**src/rtl/div_unit.sv**
```systemverilog
// Iterative 32-bit DIV/DIVU unit: one radix-2 restoring step per cycle, 33-cycle latency.
// Optional macro DIV_ZERO_FAST_EN completes a divide by zero in one cycle.
module div_unit (
   input  logic        clk,
   input  logic        resetn,
   input  logic        start_i,
   input  logic        signed_i,
   input  logic [31:0] a_i,
   input  logic [31:0] b_i,
   input  logic        annul_i,
   input  logic        hold_i,
   output logic        stall_div_o,
   output logic        ready_o,
   output logic [63:0] result_o
);

   typedef enum logic [1:0] {
      IDLE = 2'd0,
      BUSY = 2'd1,
      DONE = 2'd2
   } state_t;

   state_t      state_q, state_d;
   logic [4:0]  cnt_q, cnt_d;
   logic [31:0] rem_q, rem_d;
   logic [31:0] quo_q, quo_d;
   logic [31:0] dvs_q, dvs_d;
   logic        neg_quo_q, neg_quo_d;
   logic        neg_rem_q, neg_rem_d;
   logic        block_q, block_d;

   logic        accept;
   logic [31:0] a_mag;
   logic [31:0] b_mag;
   logic [32:0] rem_shift;
   logic [32:0] rem_sub;
   logic [31:0] quo_out;
   logic [31:0] rem_out;

   // block_q remembers that start_i has not yet dropped since the last completion
   always_comb begin
      a_mag     = (signed_i && a_i[31]) ? (~a_i + 32'd1) : a_i;
      b_mag     = (signed_i && b_i[31]) ? (~b_i + 32'd1) : b_i;
      accept    = (state_q == IDLE) && start_i && !annul_i && !block_q;
      rem_shift = {rem_q, quo_q[31]};
      rem_sub   = rem_shift - {1'b0, dvs_q};
   end

   always_comb begin
      state_d   = state_q;
      cnt_d     = cnt_q;
      rem_d     = rem_q;
      quo_d     = quo_q;
      dvs_d     = dvs_q;
      neg_quo_d = neg_quo_q;
      neg_rem_d = neg_rem_q;
      block_d   = block_q;
      case (state_q)
         IDLE: begin
            block_d = block_q & start_i;
            if (accept) begin
               state_d   = BUSY;
               cnt_d     = 5'd0;
               rem_d     = 32'd0;
               quo_d     = a_mag;
               dvs_d     = b_mag;
               neg_quo_d = signed_i & (a_i[31] ^ b_i[31]);
               neg_rem_d = signed_i & a_i[31];
`ifdef DIV_ZERO_FAST_EN
               if (b_i == 32'd0) begin
                  state_d   = DONE;
                  rem_d     = a_i;
                  quo_d     = 32'hFFFF_FFFF;
                  neg_quo_d = 1'b0;
                  neg_rem_d = 1'b0;
               end
`endif
            end
         end
         BUSY: begin
            // A clear borrow bit means the shifted remainder covered the divisor
            rem_d = rem_sub[32] ? rem_shift[31:0] : rem_sub[31:0];
            quo_d = {quo_q[30:0], ~rem_sub[32]};
            cnt_d = cnt_q + 5'd1;
            if (cnt_q == 5'd31) begin
               state_d = DONE;
            end
         end
         DONE: begin
            block_d = 1'b1;
            if (!hold_i) begin
               state_d = IDLE;
            end
         end
         default: begin
            state_d = IDLE;
         end
      endcase
      if (annul_i) begin
         state_d = IDLE;
      end
   end

   always_ff @(posedge clk or negedge resetn) begin
      if (!resetn) begin
         state_q   <= IDLE;
         cnt_q     <= 5'd0;
         rem_q     <= 32'd0;
         quo_q     <= 32'd0;
         dvs_q     <= 32'd0;
         neg_quo_q <= 1'b0;
         neg_rem_q <= 1'b0;
         block_q   <= 1'b0;
      end else begin
         state_q   <= state_d;
         cnt_q     <= cnt_d;
         rem_q     <= rem_d;
         quo_q     <= quo_d;
         dvs_q     <= dvs_d;
         neg_quo_q <= neg_quo_d;
         neg_rem_q <= neg_rem_d;
         block_q   <= block_d;
      end
   end

   // Stall is gated by reset so a held start_i cannot stall the pipeline during reset
   always_comb begin
      quo_out     = neg_quo_q ? (~quo_q + 32'd1) : quo_q;
      rem_out     = neg_rem_q ? (~rem_q + 32'd1) : rem_q;
      stall_div_o = resetn && !annul_i && (accept || (state_q == BUSY));
      ready_o     = (state_q == DONE);
      result_o    = (state_q == DONE) ? {rem_out, quo_out} : 64'd0;
   end

endmodule

```
**config.mk**
```make
export PLATFORM = ihp-sg13g2
export DESIGN_NAME = div_unit
export DESIGN_NICKNAME = d
export VERILOG_FILES = /design/src/rtl/div_unit.sv
export SDC_FILE = /design/constraint.sdc
export NUM_CORES = 1
export LEC_CHECK = 0
export ABC_AREA = 1
export CORE_ASPECT_RATIO = 1.25
export CORE_UTILIZATION = 45
export CTS_BUF_LIST = sg13g2_buf_4 sg13g2_buf_8
export DETAILED_ROUTE_END_ITERATION = 6
export DONT_BUFFER_PORTS = 1
export MAX_ROUTING_LAYER = Metal4
export PLACE_DENSITY = 0.59
export SKIP_CTS_REPAIR_TIMING = 1
export SYNTH_ARGS = -nofsm -noshare
export SYNTH_HDL_FRONTEND = slang
export SYNTH_SLANG_ARGS = --single-unit
```
**constraint.sdc**
```tcl
create_clock -name clk -period 3.45 [get_ports clk]
set_input_delay 0.1725 -clock clk [delete_from_list [all_inputs] [get_ports clk]]
set_output_delay 0.1725 -clock clk [all_outputs]
set_load 0.005 [all_outputs]
```
**ihp-sg13g2_excerpts/config.mk**
```make
# From ihp-sg13g2/config.mk (excerpt)
# A value set with ?= is a default, which the design's own settings replace.
export DONT_USE_CELLS += \
sg13g2_lgcp_1 \
sg13g2_sighold \
sg13g2_slgcp_1 \
sg13g2_dfrbp_2
export IO_PLACER_V ?= Metal2
export IO_PLACER_H ?= Metal3
export CORE_MARGIN ?= 17.5
export PLACE_DENSITY ?= 0.65
export MIN_ROUTING_LAYER    ?= Metal2
export MAX_ROUTING_LAYER    ?= Metal5
```
**ihp-sg13g2_excerpts/tech.lef**
```lef
# From ihp-sg13g2/lef/sg13g2_tech.lef (excerpt)
LAYER Metal2
  TYPE ROUTING ;
  DIRECTION VERTICAL ;
  PITCH 0.48 ;
  WIDTH 0.20 ;
END Metal2
LAYER Metal3
  TYPE ROUTING ;
  DIRECTION HORIZONTAL ;
  PITCH 0.42 ;
  WIDTH 0.20 ;
END Metal3
LAYER Metal4
  TYPE ROUTING ;
  DIRECTION VERTICAL ;
  PITCH 0.48 ;
  WIDTH 0.20 ;
END Metal4
LAYER Metal5
  TYPE ROUTING ;
  DIRECTION HORIZONTAL ;
  PITCH 0.42 ;
  WIDTH 0.20 ;
END Metal5
# From ihp-sg13g2/lef/sg13g2_stdcell.lef (excerpt)
SITE CoreSite
  CLASS CORE ;
  SIZE 0.48 BY 3.78 ;
END CoreSite
```
**ihp-sg13g2_excerpts/setRC.tcl**
```tcl
# From ihp-sg13g2/setRC.tcl (excerpt)
# kohm/um and pF/um, for estimates until the routed wires are extracted.
set_layer_rc -layer Metal2 -resistance 2.53519E-03 -capacitance 1.69121E-04
set_layer_rc -layer Metal3 -resistance 1.54329E-03 -capacitance 1.82832E-04
set_layer_rc -layer Metal4 -resistance 6.31424E-04 -capacitance 1.66454E-04
set_layer_rc -layer Metal5 -resistance 6.84051E-04 -capacitance 8.57431E-05
set_wire_rc -signal -resistance 2.07259E-03 -capacitance 1.73072E-04
set_wire_rc -clock -resistance 2.48603E-03 -capacitance 1.44812E-04
```
**ihp-sg13g2_excerpts/cells.lib**
```liberty
/* Parts of the Liberty data used for synthesis and timing (excerpt, values as in the source). It
   holds, for a selection of cell families, the type with the most total area after synthesis of run
   1. Some cells of the worst setup path after layout of run 1 are included. Delay tables are given
   for some arcs of that path. The other tables are samples, cut to their first index points. Other
   cells, attributes and tables are omitted. */
/* ihp-sg13g2/lib/sg13g2_stdcell_typ_1p20V_25C.lib */
library (sg13g2_stdcell_typ_1p20V_25C) {
  delay_model : table_lookup;
  capacitive_load_unit (1,pf);
  leakage_power_unit : "1pW";
  time_unit : "1ns";
  voltage_unit : "1V";
  nom_temperature : 25;
  nom_voltage : 1.2;
  operating_conditions (sg13g2_stdcell_typ_1p20V_25C) {
    process : 1;
    temperature : 25;
    voltage : 1.2;
  }
  power_lut_template (POWER_7x7ds1) {
    variable_1 : input_transition_time;
    variable_2 : total_output_net_capacitance;
  }
  lu_table_template (TIMING_DELAY_7x7ds1) {
    variable_1 : input_net_transition;
    variable_2 : total_output_net_capacitance;
  }
  power_lut_template (passive_POWER_7x1ds1) {
    variable_1 : input_transition_time;
  }
  cell (sg13g2_a21oi_1) {
    area : 9.072;
    cell_leakage_power : 114.477;
    pin (Y) {
      direction : "output";
      function : "!((A1*A2)+B1)";
    }
    pin (A1) {
      direction : "input";
      capacitance : 0.00301392;
    }
    pin (A2) {
      direction : "input";
      capacitance : 0.00304949;
    }
    pin (B1) {
      direction : "input";
      capacitance : 0.00287829;
    }
  }
  cell (sg13g2_and3_1) {
    area : 12.7008;
    pin (X) {
      direction : "output";
      function : "(A*B*C)";
      timing () {
        related_pin : "A";
        timing_sense : positive_unate;
        timing_type : combinational;
        cell_fall (TIMING_DELAY_7x7ds1) {
          index_1 ("0.0186, 0.0966, 0.174, 0.3294, 0.6408, 1.263, 2.5074");
          index_2 ("0.001, 0.0234, 0.039, 0.0648, 0.108, 0.18, 0.3");
          values ( \
            "0.0603311, 0.11736, 0.152359, 0.209954, 0.305861, 0.465554, 0.731839", \
            "0.0950463, 0.153547, 0.18865, 0.246168, 0.342223, 0.501956, 0.768754", \
            "0.117302, 0.177467, 0.212699, 0.270265, 0.366204, 0.526106, 0.792165", \
            "0.148083, 0.212674, 0.248002, 0.305694, 0.401699, 0.561547, 0.82798", \
            "0.188985, 0.262033, 0.298036, 0.355207, 0.450967, 0.610199, 0.876677", \
            "0.238122, 0.325056, 0.362373, 0.420243, 0.516256, 0.675306, 0.940994", \
            "0.29496, 0.403625, 0.446033, 0.507632, 0.604822, 0.764567, 1.03049" \
          );
        }
      }
    }
    pin (A) {
      direction : "input";
      capacitance : 0.00253572;
    }
    pin (B) {
      direction : "input";
      capacitance : 0.00251441;
    }
    pin (C) {
      direction : "input";
      capacitance : 0.00252248;
    }
  }
  cell (sg13g2_dfrbpq_1) {
    area : 48.9888;
    cell_leakage_power : 510.516;
    pin (Q) {
      direction : "output";
      function : "IQ";
    }
    pin (CLK) {
      direction : "input";
      capacitance : 0.00276968;
      internal_power () {
        rise_power (passive_POWER_7x1ds1) {
          index_1 ("0.0186, 0.0966, 0.174");
          values ( \
            "0.0110468, 0.0106605, 0.0106869" \
          );
        }
      }
    }
    pin (D) {
      direction : "input";
      capacitance : 0.00141962;
    }
    pin (RESET_B) {
      direction : "input";
      capacitance : 0.00508666;
    }
    ff (IQ,IQN) {
      clear : "RESET_B'";
      clocked_on : "CLK";
      next_state : "D";
    }
  }
  cell (sg13g2_nand2_1) {
    area : 7.2576;
    cell_leakage_power : 81.2456;
    pin (Y) {
      direction : "output";
      function : "!(A*B)";
      internal_power () {
        related_pin : "B";
        rise_power (POWER_7x7ds1) {
          index_1 ("0.0186, 0.0966, 0.174");
          index_2 ("0.001, 0.0234");
          values ( \
            "0.00191815, 0.00206323", \
            "0.00176814, 0.00192937", \
            "0.00188254, 0.00186873" \
          );
        }
      }
    }
    pin (A) {
      direction : "input";
      capacitance : 0.00288593;
    }
    pin (B) {
      direction : "input";
      capacitance : 0.00297812;
    }
  }
  cell (sg13g2_nand3_1) {
    area : 9.072;
    pin (Y) {
      direction : "output";
      function : "!(A*B*C)";
      timing () {
        related_pin : "C";
        timing_sense : negative_unate;
        timing_type : combinational;
        cell_fall (TIMING_DELAY_7x7ds1) {
          index_1 ("0.0186, 0.0966, 0.174, 0.3294, 0.6408, 1.263, 2.5074");
          index_2 ("0.001, 0.0234, 0.039, 0.0648, 0.108, 0.18, 0.3");
          values ( \
            "0.0571511, 0.192513, 0.285443, 0.439264, 0.696317, 1.12471, 1.839", \
            "0.0828929, 0.223763, 0.317191, 0.471129, 0.728545, 1.15743, 1.87152", \
            "0.099889, 0.250183, 0.344842, 0.499122, 0.756678, 1.18554, 1.8998", \
            "0.123249, 0.295429, 0.395541, 0.55316, 0.811579, 1.24064, 1.95658", \
            "0.153729, 0.37037, 0.482429, 0.65214, 0.919915, 1.35218, 2.06685", \
            "0.191117, 0.4857, 0.621321, 0.817591, 1.11162, 1.56554, 2.29138", \
            "0.248953, 0.650458, 0.832689, 1.07665, 1.42319, 1.93123, 2.70611" \
          );
        }
      }
    }
    pin (A) {
      direction : "input";
      capacitance : 0.00287977;
    }
    pin (B) {
      direction : "input";
      capacitance : 0.00300949;
    }
    pin (C) {
      direction : "input";
      capacitance : 0.00297917;
    }
  }
  cell (sg13g2_nor2_2) {
    area : 10.8864;
    pin (Y) {
      direction : "output";
      function : "!(A+B)";
      timing () {
        related_pin : "B";
        timing_sense : negative_unate;
        timing_type : combinational;
        cell_rise (TIMING_DELAY_7x7ds1) {
          index_1 ("0.0186, 0.0966, 0.174, 0.3294, 0.6408, 1.263, 2.5074");
          index_2 ("0.001, 0.0234, 0.039, 0.0648, 0.108, 0.18, 0.3");
          values ( \
            "0.0310609, 0.0993172, 0.144975, 0.219761, 0.344584, 0.552478, 0.899323", \
            "0.0515849, 0.133242, 0.179925, 0.255235, 0.380412, 0.588677, 0.935714", \
            "0.062146, 0.161613, 0.212425, 0.289809, 0.415365, 0.623506, 0.970105", \
            "0.0767924, 0.204997, 0.266687, 0.354271, 0.486423, 0.696637, 1.04305", \
            "0.0960221, 0.26652, 0.346924, 0.456857, 0.612191, 0.839146, 1.19266", \
            "0.121341, 0.34647, 0.454533, 0.599503, 0.797765, 1.07213, 1.46405", \
            "0.153764, 0.45101, 0.594452, 0.790402, 1.05603, 1.41106, 1.90204" \
          );
        }
      }
    }
    pin (A) {
      direction : "input";
      capacitance : 0.00580332;
    }
    pin (B) {
      direction : "input";
      capacitance : 0.00560432;
    }
  }
}
```
* Cells and area after synthesis of run 1, for the excerpt's cell types
Instances and area:
- dfrbpq_1 | count 106, area of all instances 5192.8 sq um
- nand2_1 | count 197, area of all instances 1429.7 sq um
- a21oi_1 | count 139, area of all instances 1261.0 sq um
- nand3_1 | count 43, area of all instances 390.1 sq um
- and3_1 | count 28, area of all instances 355.6 sq um
- nor2_2 | count 32, area of all instances 348.4 sq um
- types not in the excerpt (25) | count 717, area of all instances 6481.2 sq um
- all cells | count 1262, area of all instances 15458.9 sq um

* Slew, load and delay along the final worst setup path of run 1
Extracted parasitics: loads include the wires, and delays are computed at the effective capacitance, not at the whole load.
Start of the path: path type register to output, clock arrival at the launching flip-flop 0.2378 ns
Arcs:
- dfrbpq_2 | timing arc CLK -> Q, edge in and out rise -> fall, input wire delay 0.0000 ns, slew at the input 0.0327 ns, fanout 5, output load 0.0270 pF, arc delay 0.2088 ns, output arrival 0.4467 ns
- nor2_2 | timing arc A -> Y, edge in and out fall -> rise, input wire delay 0.0002 ns, slew at the input 0.0538 ns, fanout 3, output load 0.0154 pF, arc delay 0.0949 ns, output arrival 0.5418 ns
- nand3_1 | timing arc C -> Y, edge in and out rise -> fall, input wire delay 0.0003 ns, slew at the input 0.0816 ns, fanout 2, output load 0.0165 pF, arc delay 0.1743 ns, output arrival 0.7164 ns
- nor2_2 | timing arc A -> Y, edge in and out fall -> rise, input wire delay 0.0003 ns, slew at the input 0.1566 ns, fanout 2, output load 0.0097 pF, arc delay 0.1041 ns, output arrival 0.8208 ns
- inv_2 | timing arc A -> Y, edge in and out rise -> fall, input wire delay 0.0001 ns, slew at the input 0.0715 ns, fanout 2, output load 0.0099 pF, arc delay 0.0431 ns, output arrival 0.8640 ns
- nor2_2 | timing arc B -> Y, edge in and out fall -> rise, input wire delay 0.0001 ns, slew at the input 0.0292 ns, fanout 2, output load 0.0121 pF, arc delay 0.0684 ns, output arrival 0.9325 ns
- inv_2 | timing arc A -> Y, edge in and out rise -> fall, input wire delay 0.0002 ns, slew at the input 0.0742 ns, fanout 2, output load 0.0100 pF, arc delay 0.0441 ns, output arrival 0.9768 ns
- nor2_2 | timing arc B -> Y, edge in and out fall -> rise, input wire delay 0.0001 ns, slew at the input 0.0298 ns, fanout 2, output load 0.0093 pF, arc delay 0.0599 ns, output arrival 1.0367 ns
- buf_1 | timing arc A -> X, edge in and out rise -> rise, input wire delay 0.0001 ns, slew at the input 0.0640 ns, fanout 1, output load 0.0062 pF, arc delay 0.0843 ns, output arrival 1.1210 ns
- buf_1 | timing arc A -> X, edge in and out rise -> rise, input wire delay 0.0001 ns, slew at the input 0.0355 ns, fanout 1, output load 0.0077 pF, arc delay 0.0764 ns, output arrival 1.1976 ns
- buf_1 | timing arc A -> X, edge in and out rise -> rise, input wire delay 0.0001 ns, slew at the input 0.0404 ns, fanout 1, output load 0.0062 pF, arc delay 0.0742 ns, output arrival 1.2719 ns
- buf_1 | timing arc A -> X, edge in and out rise -> rise, input wire delay 0.0001 ns, slew at the input 0.0349 ns, fanout 1, output load 0.0074 pF, arc delay 0.0755 ns, output arrival 1.3475 ns
- [... 16 more ...]
- buf_1 | timing arc A -> X, edge in and out rise -> rise, input wire delay 0.0000 ns, slew at the input 0.0245 ns, fanout 1, output load 0.0044 pF, arc delay 0.0622 ns, output arrival 2.5278 ns
- buf_1 | timing arc A -> X, edge in and out rise -> rise, input wire delay 0.0000 ns, slew at the input 0.0276 ns, fanout 1, output load 0.0058 pF, arc delay 0.0676 ns, output arrival 2.5954 ns
- buf_1 | timing arc A -> X, edge in and out rise -> rise, input wire delay 0.0001 ns, slew at the input 0.0329 ns, fanout 1, output load 0.0048 pF, arc delay 0.0671 ns, output arrival 2.6625 ns
- buf_1 | timing arc A -> X, edge in and out rise -> rise, input wire delay 0.0000 ns, slew at the input 0.0296 ns, fanout 1, output load 0.0063 pF, arc delay 0.0700 ns, output arrival 2.7325 ns
- buf_1 | timing arc A -> X, edge in and out rise -> rise, input wire delay 0.0001 ns, slew at the input 0.0350 ns, fanout 1, output load 0.0054 pF, arc delay 0.0697 ns, output arrival 2.8022 ns
- buf_1 | timing arc A -> X, edge in and out rise -> rise, input wire delay 0.0001 ns, slew at the input 0.0318 ns, fanout 1, output load 0.0070 pF, arc delay 0.0728 ns, output arrival 2.8751 ns
- buf_1 | timing arc A -> X, edge in and out rise -> rise, input wire delay 0.0001 ns, slew at the input 0.0375 ns, fanout 1, output load 0.0103 pF, arc delay 0.0849 ns, output arrival 2.9601 ns
- buf_1 | timing arc A -> X, edge in and out rise -> rise, input wire delay 0.0002 ns, slew at the input 0.0506 ns, fanout 1, output load 0.0072 pF, arc delay 0.0815 ns, output arrival 3.0419 ns
- buf_1 | timing arc A -> X, edge in and out rise -> rise, input wire delay 0.0001 ns, slew at the input 0.0390 ns, fanout 3, output load 0.0156 pF, arc delay 0.1011 ns, output arrival 3.1431 ns
- nand2_1 | timing arc A -> Y, edge in and out rise -> fall, input wire delay 0.0001 ns, slew at the input 0.0714 ns, fanout 2, output load 0.0113 pF, arc delay 0.0945 ns, output arrival 3.2377 ns
- and3_1 | timing arc A -> X, edge in and out fall -> fall, input wire delay 0.0001 ns, slew at the input 0.0811 ns, fanout 1, output load 0.0063 pF, arc delay 0.1020 ns, output arrival 3.3398 ns
- nor3_2 | timing arc C -> Y, edge in and out fall -> rise, input wire delay 0.0001 ns, slew at the input 0.0329 ns, fanout 1, output load 0.0082 pF, arc delay 0.0831 ns, output arrival 3.4230 ns
End of the path: arrival time 3.4231 ns, required time 3.2775 ns, path slack -0.1456 ns

==> results of run 1 <==
-- stage by stage --
stage	hold slack (ns)	utilization	setup TNS, ns
3_5_place_dp	0.284	0.457	0
3_3_place_gp	0.283	0.457	0
4_1_cts	0.0200	0.470	-0.333
2_1_floorplan	0.266	-	0
5_1_grt	0.00398	0.515	-8.44
6_report	0.0384	0.515	-0.263
-- per-layer routing --
metal / global-route usage / wire length, µm / vias to the layer above
Metal4: 0.00153 / 1580 / 0
Metal3: 0.145 / 15200 / 242
Metal2: 0.237 / 20200 / 3922
Metal1: - / - / 4613
Metal5: - / 0 / -
-- worst min-delay path by stage --
stage                endpoint  slack [ns]  cells after the start
floorplan             block_q        0.27                      0
global placement      block_q        0.28                      2
detailed placement    block_q        0.28                      2
CTS                  dvs_q[9]        0.02                      2
global route        quo_q[31]       0.004                      2
finish              quo_q[23]        0.04                      0
-- layout make-up --
type | count | area share
multi-input cells | 945 | 0.517
inverters | 137 | 0.0459
repair buffers | 247 | 0.113
flip-flops and latches | 106 | 0.299
clock inverters | 6 | 0.00188
clock buffers | 17 | 0.0231
-- kinds of logic (layout without fill, tap and decap cells) --
kind of cell	Yosys count	after routing
and+or+nand+nor	574	574
buffers and inverters	211	407
AOI/OAI and AO/OA	289	289
DFF	106	106
xor gates and xnor gates	82	82
-- synth_stat cells (2+ instances only) --
cell	count	share of area
a21o_1	12	0.0099
a21oi_1	139	0.082
a21oi_2	2	0.0019
a22oi_1	43	0.030
and3_1	28	0.023
buf_1	54	0.025
buf_2	13	0.0076
buf_4	3	0.0028
buf_8	4	0.0061
dfrbpq_1	106	0.34
inv_1	113	0.040
inv_2	23	0.011
nand2_1	197	0.092
nand2_2	9	0.0063
nand2b_1	20	0.012
nand3_1	43	0.025
nand3b_1	10	0.0082
nand4_1	11	0.0077
nor2_1	142	0.067
nor2_2	32	0.023
nor2b_1	9	0.0053
nor3_1	60	0.035
nor3_2	5	0.0053
nor4_1	2	0.0014
o21ai_1	93	0.055
or2_1	4	0.0023
xnor2_1	52	0.049
xor2_1	30	0.028
-- flip-flops by register name, summed over array words and instances (netlist names) --
register	flops
block_q	1
cnt_q	5
dvs_q	32
neg_quo_q	1
neg_rem_q	1
quo_q	32
rem_q	32
state_q	2
-- power by group through the flow --
stage / registers, W / clock network, W / logic, W
floorplan: 0.00261 / 0 / 0.00213
finish: 0.00279 / 0.000681 / 0.00373
global placement: 0.00279 / 0 / 0.00255
detailed placement: 0.00280 / 0 / 0.00257
CTS: 0.00278 / 0.000702 / 0.00258
global route: 0.00286 / 0.000745 / 0.00417
==> out/results.ini, run 1 <==
[outcome]
status=finished with violations
violations=max-fanout violations, negative setup slack

[final_layout]
fin_cells=1458
drive_above_1_share=0.102
mostFrequentLayoutCell=buf_1
multi_input_area_um2=8980
layout.cells.most_common_list=buf_1, nand2_1, nor2_1
syn_to_final_growth_pct=12.4
diodes=0
final_area_um2=17400
regArea_um2=5200
fillers=2085
nNetsFinal=1524

[global_route]
antenna_found_initial=0
grt_pass1_vias=7858
grtUsageTotal=0.129
gr-total-overflow=0
grt_pass1_wl_um=52500
grt_max_degree=108

[logic_synthesis]
synth-seq-area-share=0.336
yosysWarnings=1
syn-mean-instance-area_um2=12.3
synth_compound_area_frac=0.178
synth_nets=1332
synth_xor_area_frac=0.0770
synth-simple-area-share=0.316
synth_area_um2=15500
synth_comb_area_leader=simple AND/OR/NAND/NOR gates
synth_cells=1262
synth_seq_cells=106
muxShareOfSynthArea=0
synth_cell_types=31
ys.flop_type=dfrbpq_1

[floorplan]
rows=54
dieWidth_um=201
coreArea_um2=33700
die_height_um=242
tap_cells=0
start_util=0.459
boundaryPins=136
die_area_um2=48600

[critical_path]
cpMaxStageDelayCell=dfrbpq_2
worstSetupStartpointType=flop
r2r_start=rem_q[1]
reg2reg_slack_ns=0.27
crit_end=result_o[40]
r2r_end=rem_q[24]
required_ns=3.28
crit_family=buffers and inverters
cpMostUsedCell=buf_1
path_class=flop to output pin
worst-path-stages=39
crit_buf_inv=31
cp.arrival_ns=3.42
worst-path-max-fanout=5
startpoint=rem_q[0]
r2r_cells=40
setup.worst_path.end_class=output pin
max_stage_delay_ns=0.21

[placed_design]
portBuffers=0
place_ws_ns=0.167
dpl.cell_count=1262
placed_area_um2=15400
dp_hpwl_um=26900
place_congestion=0.695

[power]
p_leak_nw=1080
p_clk_frac=0.094
pwr-share-seq=0.388
swShare=0.389
power.internal_w=0.00440
power.total_w=0.00721
comb_power_share=0.518
p_switching_w=0.00280
power_density_nw_per_um2=415
peakVddDrop_mv=9.04

[clocking]
cts_tree=built
cts_buffer_depth=2
cts_sinks=106
htreeDepth=4
clockRootBuffer=buf_8
numCtsBuffers=17
clkTransAtPathRegs_ns=0.03
worstSkewPairLatency_ns=0.24

[sta]
fin_crit_sh=1.04
drv_slew=0
setup_viol=3
fmax_ghz=0.278
worstMarginPinSlew_ns=0.490
grt_setup_unrepaired=true
skew_ns=0.0105
period_minus_slack_ns=3.60
setup_ws_ns=-0.146
hold_viol_final=0
fanout_violations=1
relSlewSlack=0.805

[detailed_routing]
post_drt_wl_per_cell_um=25.4
drtPass1Iterations=5
first_iter_violations=568
vias=8777
remaining_drc_errors=0
wl_um=37000
viasPerCell=6.02
antenna_left=0

[worst_hold_path]
worstHoldPathType=input pin to async pin

[run]
drv_cap=0

Note: power is estimated with default switching activity, not from simulation.
==> run 2, diff against run 1 <==
BUFFER_PORTS_ARGS = -buffer_cell sg13g2_buf_4   (was unset)
DONT_BUFFER_PORTS = unset   (was 1)
PLACE_DENSITY = 0.63   (was 0.59)
==> run 2 against run 1 <==
  * The run still ends with max-fanout violations, negative setup slack unresolved
  * Sequential cell count is the same
  * Wire length shrank 4.0%
  * Power decreased by 6.7%
  * Fmax grew 2.3%
  * Critical endpoint is now result_o[63]
  * Largest power group unchanged
==> out/results.ini, run 2 (synthesized netlist as in run 1, its figures left out) <==
[sta]
fanout_violations=1  ; unchanged
fmax_ghz=0.284  ; +2.3%
skew_ns=0.00711  ; -0.00341 ns
drv_slew=0  ; unchanged
setup_viol=3  ; unchanged
whs_ns=0.122  ; +0.0838 ns
grt_setup_unrepaired=true
hold_viol_final=0  ; unchanged
fin_crit_sh=1.02  ; -0.0230
worstMarginPinSlew_ns=0.293  ; -0.196 ns
relSlewSlack=0.883  ; +0.0783
period_minus_slack_ns=3.52  ; -0.0793 ns
setup_ws_ns=-0.0663  ; +0.0793 ns

[detailed_routing]
post_drt_wl_per_cell_um=23.7  ; -6.8%
antenna_left=0  ; unchanged
vias=8766  ; -0.13%
viasPerCell=5.84  ; -3.0%
drtPass1Iterations=4  ; -1
wl_um=35500  ; -4.0%
remaining_drc_errors=0  ; unchanged
first_iter_violations=526  ; -7.4%

[global_route]
grt_max_degree=17  ; -84%
grt_pass1_wl_um=55400  ; +5.6%
antenna_found_initial=0  ; unchanged
grt_pass1_vias=8629  ; +9.8%
grtUsageTotal=0.134  ; +0.00524
gr-total-overflow=0  ; unchanged

[final_layout]
fillers=2050  ; -1.7%
layout.cells.most_common_list=nand2_1, buf_1, nor2_1
multi_input_area_um2=8940  ; -0.40%
nNetsFinal=1567  ; +2.8%
fin_cells=1501  ; +2.9%
reg.largest.list=dvs_q: 32 flops, quo_q: 32 flops, rem_q: 32 flops
regArea_um2=5200  ; about the same
final_area_um2=18600  ; +7.2%
drive_above_1_share=0.180  ; +0.0784
mostFrequentLayoutCell=nand2_1
syn_to_final_growth_pct=20.4
diodes=0  ; unchanged

[critical_path]
cpMostUsedCell=nor2_2
worstSetupStartpointType=flop
crit_buf_inv=10  ; -68%
cpMaxStageDelayCell=dfrbpq_2
worst-path-max-fanout=4  ; -1
crit_family=simple AND/OR/NAND/NOR gates
path_class=flop to output pin
setup.worst_path.end_class=output pin
cp.arrival_ns=3.34  ; -0.08 ns
max_stage_delay_ns=0.19  ; -0.02 ns
required_ns=3.28  ; about the same

[placed_design]
place_ws_ns=0.111  ; -0.0556 ns
portBuffers=135  ; +135
dpl.cell_count=1417  ; +12%
placed_area_um2=17500  ; +14%
place_congestion=0.692  ; -0.52%
dp_hpwl_um=28300  ; +5.1%

[power]
peakVddDrop_mv=5.44  ; -40%
power_density_nw_per_um2=361  ; -13%
power.total_w=0.00672  ; -6.7%
p_leak_nw=1030  ; -4.6%

[clocking]
worstSkewPairLatency_ns=0.24  ; about the same
cts_sinks=106  ; unchanged
cts_tree=built
numCtsBuffers=17  ; unchanged
clkTransAtPathRegs_ns=0.03  ; about the same
cts_buffer_depth=2  ; unchanged
htreeDepth=4  ; unchanged
clockRootBuffer=buf_8

[floorplan]
boundaryPins=136  ; unchanged
dieWidth_um=201  ; unchanged
tap_cells=0  ; unchanged
start_util=0.459  ; unchanged
die_area_um2=48600  ; unchanged
rows=54  ; unchanged
die_height_um=242  ; unchanged
coreArea_um2=33700  ; unchanged

[run]
drv_cap=0  ; unchanged

[worst_hold_path]
worstHoldPathType=input pin to flop

[outcome]
status=finished with violations
violations=max-fanout violations, negative setup slack

## run 2: worst min-delay path: cells and delay by family
kind | cells | cell delay, ns
simple gates | 2 | 0.08
buf+inv | 1 | 0.06
## run 2: worst paths after layout
| path | start | to | slack [ns] | depth (start not counted) |
|---|---|---|---|---|
| setup / recovery | rem_q[0] | result_o[63] | -0.07 | 34 |
| hold / removal | a_i[31] | quo_q[31] | 0.12 | 3 |
| setup reg to reg | rem_q[0] | rem_q[26] | 0.35 | 41 |
| hold reg to reg | block_q | block_q | 0.29 | 2 |
| max in group asynchronous | resetn | rem_q[2] | 2.45 | 4 |
| min in group asynchronous | resetn | rem_q[0] | 0.37 | 2 |
## run 2: report_power, final
group          switching (W)  total [W]  internal (W)
combinational        0.00182    0.00325       0.00142
sequential          0.000378    0.00279       0.00241
clock               0.000319   0.000685      0.000365
## run 2: routing by layer
layer / up-vias / GRT usage / part of all wire / wire length (µm)
Metal5: - / - / 0 / 0
Metal4: 0 / 0.00198 / 0.028 / 990
Metal3: 144 / 0.149 / 0.42 / 15000
Metal1: 4701 / - / - / -
Metal2: 3921 / 0.248 / 0.55 / 19500
## run 2: layout make-up
cell class | instances | area share
clock inverter | 6 | 0.00175
inverter | 137 | 0.0428
multi-input combinational | 945 | 0.480
timing repair buffer | 290 | 0.174
sequential | 106 | 0.279
clock buffer | 17 | 0.0215
## run 2: per-stage QoR
step	util	setup TNS, ns
finish	0.552	-0.133
global route	0.552	-2.77
CTS	0.533	-0.710
detailed placement	0.520	0
global placement	0.520	0
floorplan	-	0
==> run 3, diff against run 2 <==
GPL_TIMING_DRIVEN = 0   (was unset)
==> run 3 against run 2 <==
  * The run still ends with max-fanout violations, negative setup slack unresolved
  * Final cell count grew 13%
  * Clock skew grew 0.0016 ns
  * Cell area grew 9.2%
  * Wire length grew 29%
  * Sequential power shrank 4%
  * Sequential cell count is the same
  * Via count grew 17%
  * Power grew 19%
  * Sequential share of layout area shrank 2.3 points
  * Clock power grew 0.9%
  * Die area is the same
==> out/results.ini, run 3 (synthesized netlist as in run 1, its figures left out) <==
[final_layout]
layout.cells.most_common_list=buf_1, nand2_1, buf_4, nor2_1, a21oi_1
fin_cells=1699  ; +13%
fillers=1900  ; -7.3%
mostFrequentLayoutCell=buf_1
diodes=0  ; unchanged
drive_above_1_share=0.196  ; +0.0161
final_area_um2=20300  ; +9.2%
syn_to_final_growth_pct=31.5
nNetsFinal=1765  ; +13%
reg.largest.list=dvs_q: 32 flops, quo_q: 32 flops, rem_q: 32 flops
fin_util=0.603  ; +0.0506

[floorplan]
dieWidth_um=201  ; unchanged
die_height_um=242  ; unchanged
rows=54  ; unchanged
tap_cells=0  ; unchanged
boundaryPins=136  ; unchanged
coreArea_um2=33700  ; unchanged
die_area_um2=48600  ; unchanged
start_util=0.459  ; unchanged

[sta]
setup_viol=6  ; +3
setup_tns_ns=-0.776  ; -0.643 ns
drv_slew=0  ; unchanged
relSlewSlack=0.853  ; -0.0304
grt_setup_unrepaired=true
fmax_ghz=0.258  ; -9.4%
worstMarginPinSlew_ns=0.370  ; +0.0763 ns
fin_crit_sh=1.13  ; +0.106
fanout_violations=1  ; unchanged
period_minus_slack_ns=3.88  ; +0.367 ns
setup_ws_ns=-0.433  ; -0.367 ns
hold_viol_final=0  ; unchanged
skew_ns=0.00870  ; +0.00159 ns

[critical_path]
cpMaxStageDelayCell=nand3_1
r2r_cells=41  ; unchanged
worstSetupStartpointType=flop
worst-path-max-fanout=6  ; +2
r2r_end=rem_q[10]
r2r_start=rem_q[0]
setup.worst_path.end_class=output pin
reg2reg_slack_ns=0.22  ; -0.13 ns
cp.arrival_ns=3.71  ; +0.37 ns
max_stage_delay_ns=0.18  ; about the same
required_ns=3.28  ; about the same
crit_end=result_o[41]
cpMostUsedCell=buf_1
path_class=flop to output pin
startpoint=rem_q[2]

[global_route]
grt_pass1_wl_um=62100  ; +12%
grt_pass1_vias=8950  ; +3.7%
antenna_found_initial=0  ; unchanged
gr-total-overflow=0  ; unchanged
grt_max_degree=17  ; unchanged
grtUsageTotal=0.157  ; +0.0226

[outcome]
violations=max-fanout violations, negative setup slack
status=finished with violations

[placed_design]
place_ws_ns=-0.120  ; -0.231 ns
portBuffers=135  ; unchanged
place_congestion=0.690  ; -0.33%
dpl.cell_count=1469  ; +3.7%
dp_hpwl_um=33900  ; +20%
placed_area_um2=17900  ; +2.4%

[clocking]
cts_tree=built
clkTransAtPathRegs_ns=0.04  ; about the same
htreeDepth=4  ; unchanged
clockRootBuffer=buf_8
worstSkewPairLatency_ns=0.25  ; about the same
numCtsBuffers=17  ; unchanged
cts_buffer_depth=2  ; unchanged
cts_sinks=106  ; unchanged

[detailed_routing]
vias=10243  ; +17%
remaining_drc_errors=0  ; unchanged
first_iter_violations=815  ; +55%
post_drt_wl_per_cell_um=27.0  ; +14%
route.metal3.wl_um=18700  ; +25%
dr_wl_metal4_um=4240  ; +330%
wl_metal2_um=22900  ; +17%
antenna_left=0  ; unchanged
drtPass1Iterations=5  ; +1
viasPerCell=6.03  ; +3.2%
wl_um=45900  ; +29%

[power]
peakVddDrop_mv=8.01  ; +47%
p_leak_nw=948  ; -7.6%
power_density_nw_per_um2=395  ; +9.3%

[worst_hold_path]
worstHoldPathType=input pin to flop

[run]
drv_cap=0  ; unchanged

==> run 3: cell count changes in the layout (fill, tap and decap cells not counted), moves of 7 or more <==
cell / delta
buf_1: +167
buf_2: +26
nand2_1: -12
nand2_2: +12
a21oi_1: -7
a21oi_2: +7
==> run 3: metal layers <==
layer / vias to the layer above / share of wire / global-route usage
Metal4: 0 / 0.092 / 0.00441
Metal2: 4596 / 0.50 / 0.290
Metal3: 550 / 0.41 / 0.173
Metal1: 5097 / - / -
Metal5: - / 0 / -
==> run 3: report_power, final <==
group | internal (W) | switching, W
clock network | 0.000365 | 0.000325
logic | 0.00210 | 0.00254
registers | 0.00241 | 0.000279
==> run 3: how the worst min path moves through the flow <==
stage,startpoint,depth (start not counted),to
6_report,b_i[31],3,dvs_q[31]
5_1_grt,b_i[31],3,dvs_q[31]
4_1_cts,b_i[31],3,dvs_q[31]
3_5_place_dp,block_q,2,block_q
3_3_place_gp,block_q,2,block_q
2_1_floorplan,resetn,0,block_q
==> run 3: worst max-delay path: cells and delay by family, from the launching register on <==
kind                   cells  cell delay (ns)
buffers and inverters     36             2.58
AOI/OAI and AO/OA          1             0.09
DFF                        1             0.17
and+or+nand+nor            6             0.59
==> run 3: layout make-up <==
type / count / area (µm²) / share of cell area
plain buffers: 72 / 624 / 0.0307
clock buffers: 17 / 401 / 0.0197
clock inverters: 6 / 32.7 / 0.00161
inverters: 137 / 800 / 0.0394
multi-input cells: 945 / 9070 / 0.446
flip-flops and latches: 106 / 5210 / 0.256
repair buffers: 416 / 4190 / 0.206
==> run 3: through the flow <==
step	hold slack, ns	power [W]
floorplan	0.266	0.00474
global placement	0.279	0.00572
global route	0.0823	0.00853
detailed placement	0.285	0.00592
CTS	0.0808	0.00661
finish	0.107	0.00802
